<file path="src/rtl/powlib_pipe.sv">
// -----------------------------------------------------------------------------
// powlib_pipe
//
// Parametrised D-stage registered pipeline with valid/ready flow control.
// Each stage holds one data word and one valid bit. Stages collapse bubbles:
// an empty stage always loads, even while the output is stalled, so the pipe
// buffers exactly D beats before it deasserts rdy.
//
// Handshake rule (both sides): a beat transfers on a rising edge where
// valid and ready are both 1. A producer holding valid=1 while ready=0 keeps
// its data and valid stable until the transfer happens. The ready chain is
// combinational, so a full pipe that is popping this cycle also accepts.
//
// Parameters
//   W    : data width in bits (>= 1)
//   D    : number of register stages (>= 1)
//   INIT : reset value of every stage data register
//   EBP  : 1 = honour qrdy; 0 = treat qrdy as always 1 (plain valid shift)
//
// Ports
//   clk  : clock, all state changes on the rising edge
//   rst  : asynchronous active-high reset
//   clr  : synchronous flush of every valid bit (data registers hold)
//   d    : input data
//   vld  : input beat valid
//   rdy  : pipe accepts a beat this cycle (combinational)
//   q    : output data, last stage register
//   qvld : output beat valid, last stage valid register
//   qrdy : downstream accepts the output beat
//   cnt  : number of occupied stages, registered
// -----------------------------------------------------------------------------
module powlib_pipe #(
    parameter int unsigned     W    = 1,
    parameter int unsigned     D    = 2,
    parameter logic [W-1:0]    INIT = '0,
    parameter bit              EBP  = 1'b1,
    localparam int unsigned    CW   = $clog2(D + 1)
) (
    input  logic          clk,
    input  logic          rst,
    input  logic          clr,
    input  logic [W-1:0]  d,
    input  logic          vld,
    output logic          rdy,
    output logic [W-1:0]  q,
    output logic          qvld,
    input  logic          qrdy,
    output logic [CW-1:0] cnt
);

    // Stage state: v_q[i] is the valid bit of stage i, r_q[i] its data.
    logic [D-1:0]  v_q;
    logic [D-1:0]  v_d;
    logic [W-1:0]  r_q [D];
    logic [CW-1:0] cnt_q;
    logic [CW-1:0] cnt_d;

    // en[i]  : stage i may load this edge (empty, or its beat moves on)
    // adv[i] : the beat in stage i moves on this edge
    // ld[i]  : stage i captures a valid beat this edge (data register load)
    logic [D-1:0]  en;
    logic [D-1:0]  adv;
    logic [D-1:0]  ld;
    logic          qrdy_eff;

    // -------------------------------------------------------------------------
    // Ready / advance chain. Evaluated from the output stage backwards so
    // that a pop at the end frees every full stage in front of it in the
    // same cycle.
    // -------------------------------------------------------------------------
    always_comb begin
        qrdy_eff = EBP ? qrdy : 1'b1;
        adv      = '0;
        en       = '0;
        adv[D-1] = v_q[D-1] & qrdy_eff;
        en[D-1]  = ~v_q[D-1] | adv[D-1];
        for (int i = int'(D) - 2; i >= 0; i--) begin
            adv[i] = v_q[i] & en[i+1];
            en[i]  = ~v_q[i] | adv[i];
        end
    end

    // -------------------------------------------------------------------------
    // Next valid bits, data load enables and next occupancy.
    // -------------------------------------------------------------------------
    always_comb begin
        v_d = v_q;
        ld  = '0;
        if (en[0]) begin
            v_d[0] = vld;
            ld[0]  = vld;
        end
        for (int i = 1; i < int'(D); i++) begin
            if (en[i]) begin
                v_d[i] = v_q[i-1];
                ld[i]  = v_q[i-1];
            end
        end
        cnt_d = '0;
        for (int i = 0; i < int'(D); i++) begin
            cnt_d = cnt_d + CW'(v_d[i]);
        end
    end

    // -------------------------------------------------------------------------
    // Valid bits and occupancy. clr wins over any accept or pop.
    // -------------------------------------------------------------------------
    always_ff @(posedge clk or posedge rst) begin
        if (rst) begin
            v_q   <= '0;
            cnt_q <= '0;
        end else if (clr) begin
            v_q   <= '0;
            cnt_q <= '0;
        end else begin
            v_q   <= v_d;
            cnt_q <= cnt_d;
        end
    end

    // -------------------------------------------------------------------------
    // Data registers. A register only loads when a valid beat enters it, so
    // an empty stage keeps its previous contents; clr leaves data untouched.
    // -------------------------------------------------------------------------
    always_ff @(posedge clk or posedge rst) begin
        if (rst) begin
            r_q[0] <= INIT;
        end else if (!clr && ld[0]) begin
            r_q[0] <= d;
        end
    end

    for (genvar g = 1; g < int'(D); g++) begin : g_stage
        always_ff @(posedge clk or posedge rst) begin
            if (rst) begin
                r_q[g] <= INIT;
            end else if (!clr && ld[g]) begin
                r_q[g] <= r_q[g-1];
            end
        end
    end

    // -------------------------------------------------------------------------
    // Outputs. rdy is forced low during clr (the beat would be discarded)
    // and during rst (no state can change).
    // -------------------------------------------------------------------------
    assign rdy  = en[0] & ~clr & ~rst;
    assign q    = r_q[D-1];
    assign qvld = v_q[D-1];
    assign cnt  = cnt_q;

endmodule

</file>
<file path="config.mk">
export PLATFORM = asap7
export DESIGN_NAME = powlib_pipe
export DESIGN_NICKNAME = d
export VERILOG_FILES = /design/src/rtl/powlib_pipe.sv
export SDC_FILE = /design/constraint.sdc
export NUM_CORES = 1
export LEC_CHECK = 0
export BUFFER_PORTS_ARGS = -buffer_cell BUFx3_ASAP7_75t_R
export CAP_MARGIN = 20
export CORE_AREA = 1 1 5.1 5.3
export CORNER = BC
export CTS_CLUSTER_SIZE = 30
export DETAILED_ROUTE_END_ITERATION = 16
export DIE_AREA = 0 0 6.1 6.3
export PLACE_DENSITY_LB_ADDON = 0.25
export SLEW_MARGIN = 25
export SYNTH_ARGS = -nofsm -noshare
export SYNTH_HDL_FRONTEND = slang
export SYNTH_SLANG_ARGS = --single-unit
</file>
<file path="constraint.sdc">
# times in ps, capacitances in fF
create_clock -name clk -period 130 [get_ports clk]
set_input_delay 26 -clock clk [delete_from_list [all_inputs] [get_ports clk]]
set_output_delay 26 -clock clk [all_outputs]
set_load 2 [all_outputs]
</file>
==> flow_summary.toml, run 1 <==
[clock_tree]
clkTransAtPathRegs_ps = 9
htreeDepth = 1
cts.sinks = 6
cts-root-buf = "BUFx2"
cts_buffer_depth = 2
clock_latency_ps = 26
postCtsSetupBuffers = 0
cts_tree = "built"
cts_buffers = 3

[synth]
ys_seq_area_share_pct = 49.2
netlist_area_um2 = 4.62
yosys_warnings = 1
synthCells = 35
synth-seq-cells = 6
syn_area_per_cell_um2 = 0.132
yosysUniqueCellTypes = 16

[layout]
drive_above_1_share_pct = 51.8
final_core_util_pct = 43.3
multi_input_area_um2 = 1.85
antennaDiodeCount = 0
ff_latch_area_um2 = 2.27
fin_area_um2 = 7.10
fillCellCount = 101
synthToLayoutAreaGrowth_pct = 53.6
nets = 64
stdcell_count = 86

[detailed_routing]
vias = 354
wire_per_inst_um = 0.930
viasPerCell = 4.12
routed_wl_um = 80
first_pass_iters = 2
drt_iter0_drc = 9
ant_nets = 0
drcViolationCount = 0

[place]
placed_area_um2 = 6.85
detailed_place_hpwl_um = 69.5
routabilityCongestion = 0.457
post-place-ws_ps = 3.32
dp_cells = 83
io_buffer_count = 10

[global_route]
grt_usage_pct = 3.18
grt_first_pass_wirelength_um = 144
grt_pass1_vias = 342
grt_max_degree = 8
grt_overflow = 0

[timing]
setup_viol = 2
fin_crit_ps = 153
timing.fmax_mhz = 6560
tightest_slew_ps = 35.2
fin_crit_sh_pct = 117
rsz0062_at_grt = "true"
report.final.slew_viol_count = 0
fin_ws_ps = -22.5
final_hold_viol_count = 0
slew-limit-headroom_pct = 89.0
clock_skew_ps = 0.720

[outcome]
violations = "setup timing"
status = "complete, but fails checks"

[power_and_ir_drop]
p_switching_mw = 0.0482
intPower_mw = 0.117
pwr-share-clk_pct = 32.8
seqPwrFrac_pct = 38.8
netSwitchingFraction_pct = 29.2
p_leak_nw = 3.35
fin_total_pwr_mw = 0.165
ir_drop_mv = 5.36
p_comb_share_pct = 28.4
powerDensity_mw_per_mm2 = 23300

[worst_setup_path]
cp.required_ps = 104
path_max_fanout = 2
start_kind = "register"
crit_type = "reg -> out"
arrival_ps = 127
r2r_end = "cnt[0]"
crit_path_end_kind = "primary output"
r2r-start = "v_q[1]"
ff2ff_setup_slack_ps = 0.2
rr_worst_depth = 4

[die]
initial_core_util_pct = 28.2
chipWidth_um = 6.10
coreArea_um2 = 16.4
ios = 11
die_area_um2 = 38.4
rows = 15
die_h_um = 6.30

[worst_hold_path]
holdCritPathClass = "in -> async"

[run]
max-cap-violations = 0
[cell type report]
type | count | share of cell area (%)
Timing Repair Buffer | 13 | 16.0
Tie cell | 6 | 3.70
Clock buffer | 3 | 3.08
Sequential cell | 6 | 32.0
Multi-Input combinational cell | 18 | 26.1
Tap cell | 30 | 12.3
Inverter | 10 | 6.78
[state kept, by name (all words and copies together), names as in the netlist]
signal	cells
q	1
cnt	2
r_q	1
v_q	2
[worst max path at each step]
stage	start	cells past startpoint	endpoint
global route	v_q[0]	4	rdy
floorplan	v_q[0]	3	rdy
CTS	v_q[0]	4	rdy
detailed placement	v_q[1]	4	cnt[0]
global placement	v_q[1]	4	cnt[0]
finish	v_q[0]	4	rdy
[through the flow]
stage                     setup TNS [ps]  hold slack [ps]
final                              -27.1             4.39
after global routing               -44.9             5.50
after CTS                          -28.9             5.19
after detailed placement               0             34.7
after global placement                 0             34.7
after floorplan                        0             23.6
[cells in the mapped netlist]
cell / instances / share of area (%)
TIEHIx1: 1 / 0.95
OA21x2: 6 / 13
AND2x2: 1 / 1.9
INVx1: 9 / 8.5
NOR3x1: 1 / 3.5
MAJx2: 1 / 2.8
OA211x2: 1 / 2.5
DFFASRHQNx1: 6 / 49
INVx2: 1 / 1.3
OR2x2: 1 / 1.9
AND3x1: 1 / 1.9
AO21x1: 1 / 1.9
NOR2x1: 1 / 1.9
OR4x1: 2 / 4.4
AND4x1: 1 / 2.2
OR3x1: 1 / 1.9
[logic make-up (layout without fill, tap and decap cells)]
| logic type | Yosys count | after routing | share of synthesized area (%) |
|---|---|---|---|
| AO/OA/AOI/OAI | 8 | 8 | 17.7 |
| adder cells (fa/ha/maj) | 1 | 1 | 2.84 |
| buffers and inverters | 10 | 26 | 9.78 |
| flip-flops | 6 | 6 | 49.2 |
| other | 1 | 6 | 0.946 |
| AND/OR/NAND/NOR | 9 | 9 | 19.6 |
[power by group through the flow]
stage	clock network, mW	registers (mW)	logic (mW)
finish	0.0542	0.0641	0.0468
global route	0.0582	0.0644	0.0495
CTS	0.0549	0.0642	0.0471
detailed placement	0	0.0650	0.0469
global placement	0	0.0650	0.0472
floorplan	0	0.0658	0.0267
[layer usage]
layer,routed length (um),global-route usage [%]
M4,9,1.26
M2,33,6.51
M6,0,0
M3,33,5.04
M5,4,3.16
M7,0,0
[worst max-delay path, cell delays in order (launching register included)]
cell and delay [ps]:
DFFASRHQNx1 44, NOR3x1 15, OR3x1 22, INVx1 6
BUFx3 13
[cells in the final DEF, fill, tap and decap left out]
| cell | instances |
|---|---|
| BUFx3 | 13 |
| INVx2 | 3 |
| AND2x2 | 1 |
| NOR3x1 | 1 |
| OR4x1 | 2 |
| AO21x1 | 1 |
| TIEHIx1 | 6 |
| AND3x1 | 1 |
| NOR2x1 | 1 |
| OR3x1 | 1 |
| MAJx2 | 1 |
| INVx1 | 7 |
| AND4x1 | 1 |
| BUFx2 | 3 |
| OA211x2 | 1 |
| OR2x2 | 1 |
| DFFASRHQNx1 | 6 |
| OA21x2 | 6 |
[repair_timing]
action	in CTS	in global routing
endpoints found under the setup margin	2	6
pin swaps	0	1
hold buffers	0	0
gates resized for setup	1	1
Power figures use the tool's default switching activity.
==> inputs of run 2 (changes only) <==
--- a/config.mk
+++ b/config.mk
@@ -5,6 +5,7 @@
 export SDC_FILE = /design/constraint.sdc
 export NUM_CORES = 1
 export LEC_CHECK = 0
+export ABC_AREA = 1
 export BUFFER_PORTS_ARGS = -buffer_cell BUFx3_ASAP7_75t_R
 export CAP_MARGIN = 20
 export CORE_AREA = 1 1 5.1 5.3
@@ -13,6 +14,7 @@
 export DETAILED_ROUTE_END_ITERATION = 16
 export DIE_AREA = 0 0 6.1 6.3
 export PLACE_DENSITY_LB_ADDON = 0.25
+export SETUP_SLACK_MARGIN = 20.0
 export SLEW_MARGIN = 25
 export SYNTH_ARGS = -nofsm -noshare
 export SYNTH_HDL_FRONTEND = slang
==> run 2 against run 1 <==
  * The flow still finishes with violations (setup timing)
  * Clock power increased by 2%
  * Synthesized area increased by 11%
  * Sequential share of layout area decreased by 4.9 points
  * First-iteration DRC count decreased by 100%
  * Core utilization increased by 7.8 points
  * Non-clock buffer count increased by 7
  * Critical path type unchanged
  * Critical endpoint unchanged
  * Highest routed layer unchanged
==> flow_summary.toml, run 2 <==
[layout]
fillCellCount = 100
final_core_util_pct = 51.1
final_cell_mix = "BUFx3 (19), INVx1 (8), DFFASRHQNx1 (6), TIEHIx1 (6)"
synthToLayoutAreaGrowth_pct = 62.9
drive_above_1_share_pct = 50.8
final_common_cell = "BUFx3"
antennaDiodeCount = 0
nets = 73
multi_input_area_um2 = 2.42
ff_latch_area_um2 = 2.27

[power_and_ir_drop]
powerDensity_mw_per_mm2 = 21900
netSwitchingFraction_pct = 32.0
pwr-share-clk_pct = 30.1
intPower_mw = 0.125
p_switching_mw = 0.0588
p_leak_nw = 4.43
ir_drop_mv = 5.52
seqPwrFrac_pct = 34.2
p_comb_share_pct = 35.6
fin_total_pwr_mw = 0.184

[synth]
netlist_area_um2 = 5.15
synth_most_common_cell = "INVx1"
syn_area_per_cell_um2 = 0.139
yosysUniqueCellTypes = 15
synth_commonest_cells = "INVx1 (9), DFFASRHQNx1 (6), AND2x4 (3), NOR2x1 (3), OAI21x1 (3)"
yosys_warnings = 1
yosys_most_used_dff = "DFFASRHQNx1"
synthCells = 37
synth_top_area_share_pct = 44.2
synth-seq-cells = 6
synth_top_cell_by_area = "DFFASRHQNx1"
synthTopCellsByArea = "DFFASRHQNx1 (44%), AND2x4 (8.5%), INVx1 (7.6%)"
ys_seq_area_share_pct = 44.2
synthArstFlopShare_pct = 100

[worst_hold_path]
holdCritPathClass = "in -> reg"
hold_path.startpoint = "d"
hold_path_depth = 3
hold_end = "r_q[1]"

[global_route]
grt_pass1_vias = 413
grt_max_degree = 7
grt_overflow = 0
grt_first_pass_wirelength_um = 160
grt_usage_pct = 3.53

[detailed_routing]
drcViolationCount = 0
wire_per_inst_um = 0.937
routed_wl_um = 89
ant_nets = 0
vias = 381
first_pass_iters = 1
viasPerCell = 4.01
m4WireLength_um = 8
wl_m2_um = 32
drt_iter0_drc = 0
dr_wl_m3_um = 42

[die]
rows = 15
initial_core_util_pct = 31.4
die_h_um = 6.30
die_area_um2 = 38.4
ios = 11
coreArea_um2 = 16.4
chipWidth_um = 6.10

[worst_setup_path]
arrival_ps = 130
r2r-start = "v_q[1]"
start_kind = "register"
r2r_end = "cnt[1]"
path_max_fanout = 2
ff2ff_setup_slack_ps = 0.5
crit_path_end_kind = "primary output"
crit_type = "reg -> out"
rr_worst_depth = 4
cp.required_ps = 104

[timing]
fin_ws_ps = -26.0
clock_skew_ps = 1.13
setup_tns_ps = -36.4
fin_crit_ps = 156
timing.fmax_mhz = 6410
fin_crit_sh_pct = 120
final_hold_viol_count = 0
setup_viol = 2
tightest_slew_ps = 29.8
fin_hold_ws_ps = 11.7
rsz0062_at_grt = "true"
slew-limit-headroom_pct = 90.7
report.final.slew_viol_count = 0

[place]
io_buffer_count = 10
routabilityCongestion = 0.487
post-place-ws_ps = 0.277
detailed_place_hpwl_um = 77.4

[clock_tree]
cts_tree = "built"
htreeDepth = 1
clock_latency_ps = 26
cts_buffer_depth = 2
cts_buffers = 3
cts-root-buf = "BUFx2"
cts.sinks = 6
clkTransAtPathRegs_ps = 10
cts_hold_buffers = 0

[outcome]
status = "complete, but fails checks"
violations = "setup timing"

[run]
max-cap-violations = 0
==> run 2: per-stage QoR <==
stage	instances	cell area (um2)
floorplan	42	5.47
global placement	88	7.74
detailed placement	88	7.74
CTS	94	8.30
global route	95	8.38
finish	95	8.38
==> run 2: cells by family (layout without fill, tap and decap cells) <==
group | after synthesis | count (layout) | synth area share [%]
flip-flops | 6 | 6 | 44.2
buffers and inverters | 11 | 34 | 9.92
AO/OA/AOI/OAI | 5 | 5 | 11.3
other | 1 | 6 | 0.850
AND/OR/NAND/NOR | 14 | 14 | 33.7
==> run 2: worst max path at each step <==
stage | end | startpoint | slack, ps | cells past startpoint
3_3_place_gp | rdy | v_q[1] | 2 | 4
3_5_place_dp | rdy | v_q[1] | 0.3 | 4
6_report | rdy | v_q[1] | -26 | 4
4_1_cts | rdy | v_q[1] | -28 | 4
2_1_floorplan | rdy | v_q[1] | -4 | 3
5_1_grt | rdy | v_q[1] | -30 | 4
==> run 2: final cells by class <==
| type | count | area share (%) |
|---|---|---|
| tie cells | 6 | 3.13 |
| repair buffers | 20 | 21.6 |
| inverters | 11 | 6.26 |
| clock buffers | 3 | 2.61 |
| multi-input cells | 19 | 28.9 |
| well taps | 30 | 10.4 |
| flip-flops and latches | 6 | 27.1 |
==> run 2: layer usage <==
layer  part of all wire (%)  GRT usage, %
M4                      9.0          2.41
M2                       36          6.21
M6                        0             0
M7                        0             0
M3                       47          6.59
M5                      5.6          2.29
==> run 2: repair_timing <==
action | in CTS | in global routing
endpoints found under the hold margin | 0 | 0
gates resized for setup | 3 | 0
pin swaps | 4 | 1
setup buffers | 3 | 1
setup endpoints to repair | 11 | 11
==> run 2: critical path, stage by stage, from the launching register on <==
cell and delay (ps):
DFFASRHQNx1 49, NOR2x2 13, NAND2x2 10, AND3x4 19, BUFx6f 12
==> run 2: power by group through the flow <==
stage,Sequential (mW),Clock [mW],Combinational (mW)
after floorplan,0.0648,0,0.0317
after CTS,0.0630,0.0561,0.0621
after global placement,0.0638,0,0.0552
after global routing,0.0634,0.0585,0.0689
after detailed placement,0.0639,0,0.0554
final,0.0629,0.0553,0.0655
==> inputs of run 3 (changes only) <==
--- a/config.mk
+++ b/config.mk
@@ -13,7 +13,6 @@
 export CTS_CLUSTER_SIZE = 30
 export DETAILED_ROUTE_END_ITERATION = 16
 export DIE_AREA = 0 0 6.1 6.3
-export PLACE_DENSITY_LB_ADDON = 0.25
 export SETUP_SLACK_MARGIN = 20.0
 export SLEW_MARGIN = 25
 export SYNTH_ARGS = -nofsm -noshare
==> run 3 against run 2 <==
  * Setup slack improved by 0.94 ps
  * The run still ends with setup timing unresolved
  * Clock power decreased by 1%
  * Core utilization increased by 0.44 points
  * Via count decreased by 1.3%
  * Register-to-register slack improved by 2 ps
==> flow_summary.toml, run 3 (same netlist as run 2, synthesis figures left out) <==
[outcome]
status = "complete, but fails checks"
violations = "setup timing"

[detailed_routing]
highest_layer = "M5"
wl_m2_um = 32
drcViolationCount = 0
first_pass_iters = 2
drt_iter0_drc = 7
m4WireLength_um = 8
dr_wl_m3_um = 40
vias = 376
viasPerCell = 3.96
routed_wl_um = 86
ant_nets = 0
wire_per_inst_um = 0.905

[layout]
stdcell_count = 95
final_cell_mix = "BUFx3 (18), INVx1 (8), DFFASRHQNx1 (6), TIEHIx1 (6)"
fin_area_um2 = 8.46
synthToLayoutAreaGrowth_pct = 64.3
final_core_util_pct = 51.6
final_common_cell = "BUFx3"
antennaDiodeCount = 0
fillCellCount = 105
drive_above_1_share_pct = 50.8
nets = 73

[worst_setup_path]
r2r-start = "v_q[1]"
arrival_ps = 129
path_max_fanout = 2
crit_start = "v_q[1]"
cp_slowest_stage_delay_ps = 48
crit_type = "reg -> out"
cp_cell_sequence = "NOR2x2 -> NAND2x2 -> AND3x4 -> BUFx6f"
crit_path_end_kind = "primary output"
cp_slowest_cell = "DFFASRHQNx1"
start_kind = "register"
cp.required_ps = 104

[clock_tree]
htreeDepth = 1
cts_buffers = 3
cts.sinks = 6
cts_buffer_depth = 2
cts-root-buf = "BUFx2"
clkTransAtPathRegs_ps = 9
clock_latency_ps = 26
cts_tree = "built"

[die]
die_h_um = 6.30
coreArea_um2 = 16.4
initial_core_util_pct = 31.4
rows = 15
ios = 11
chipWidth_um = 6.10
die_area_um2 = 38.4

[global_route]
grt_first_pass_wirelength_um = 164
grt_pass1_vias = 423
grt_overflow = 0
grt_usage_pct = 3.47
grt_max_degree = 7

[timing]
fin_crit_ps = 155
tightest_slew_ps = 28.7
rsz0062_at_grt = "true"
final_hold_viol_count = 0
fin_crit_sh_pct = 119
fin_ws_ps = -25.0
setup_viol = 2
slew-limit-headroom_pct = 91.0
clock_skew_ps = 1.02
timing.fmax_mhz = 6450
report.final.slew_viol_count = 0

[place]
routabilityCongestion = 0.461
dp_cells = 88
post-place-ws_ps = 0.817
io_buffer_count = 10
placed_area_um2 = 7.74
detailed_place_hpwl_um = 75.8

[power_and_ir_drop]
fin_total_pwr_mw = 0.180
ir_drop_mv = 4.92
powerDensity_mw_per_mm2 = 21300
p_leak_nw = 4.58

[run]
max-cap-violations = 0

[worst_hold_path]
holdCritPathClass = "in -> reg"
hold_path.startpoint = "d"
## run 3: cell types whose count changed in the layout (fill, tap and decap cells not counted)
cell    change
INVx3       +1
INVx2       -1
BUFx6f      +1
BUFx3       -1
## run 3: path summary, 6_finish.rpt
path	slack [ps]	depth (start not counted)	end
max in group asynchronous	102	3	v_q[0]
worst max-delay path	-25	4	rdy
worst min-delay path	12	3	r_q[1]
min in group asynchronous	15	3	v_q[1]
worst max register to register	2	4	cnt[1]
worst min register to register	47	3	r_q[1]
## run 3: routing by layer
metal  global-route usage, %  vias to the layer above
M7                         0                        -
M6                         0                        0
M5                      1.85                        0
M4                      2.18                        5
M3                      6.27                       17
M2                      6.93                      196
M1                         -                      158
## run 3: worst max-delay path, delay by kind of cell, from the launching register on
kind                   cells  cell delay [ps]
and+or+nand+nor            3               42
buffers and inverters      1               12
DFF                        1               48
## run 3: layout make-up
cell class / count / area (um2) / share of cell area, %
Tie cell: 6 / 0.262 / 3.10
Sequential cell: 6 / 2.27 / 26.9
Clock buffer: 3 / 0.219 / 2.59
Inverter: 11 / 0.539 / 6.38
Tap cell: 30 / 0.875 / 10.3
Timing Repair Buffer: 20 / 1.87 / 22.1
Multi-Input combinational cell: 19 / 2.42 / 28.6
## run 3: repair_timing
action	CTS	global route
setup endpoints to repair	10	11
pin swaps	4	1
setup buffers	3	1
hold buffers	0	0
resized for setup	3	2
## run 3: through the flow
step                TNS, ps  hold slack, ps
finish                -34.6            12.4
global route          -45.6            11.7
CTS                   -35.4            12.2
detailed placement        0            39.5
global placement          0            38.7
floorplan             -3.85            23.4
## run 3: where the power goes
part	internal [mW]	leakage, nW	switching (mW)	total, mW
registers	0.0597	0.666	0.00316	0.0628
logic	0.0325	3.78	0.0304	0.0629
clock network	0.0306	0.130	0.0241	0.0547
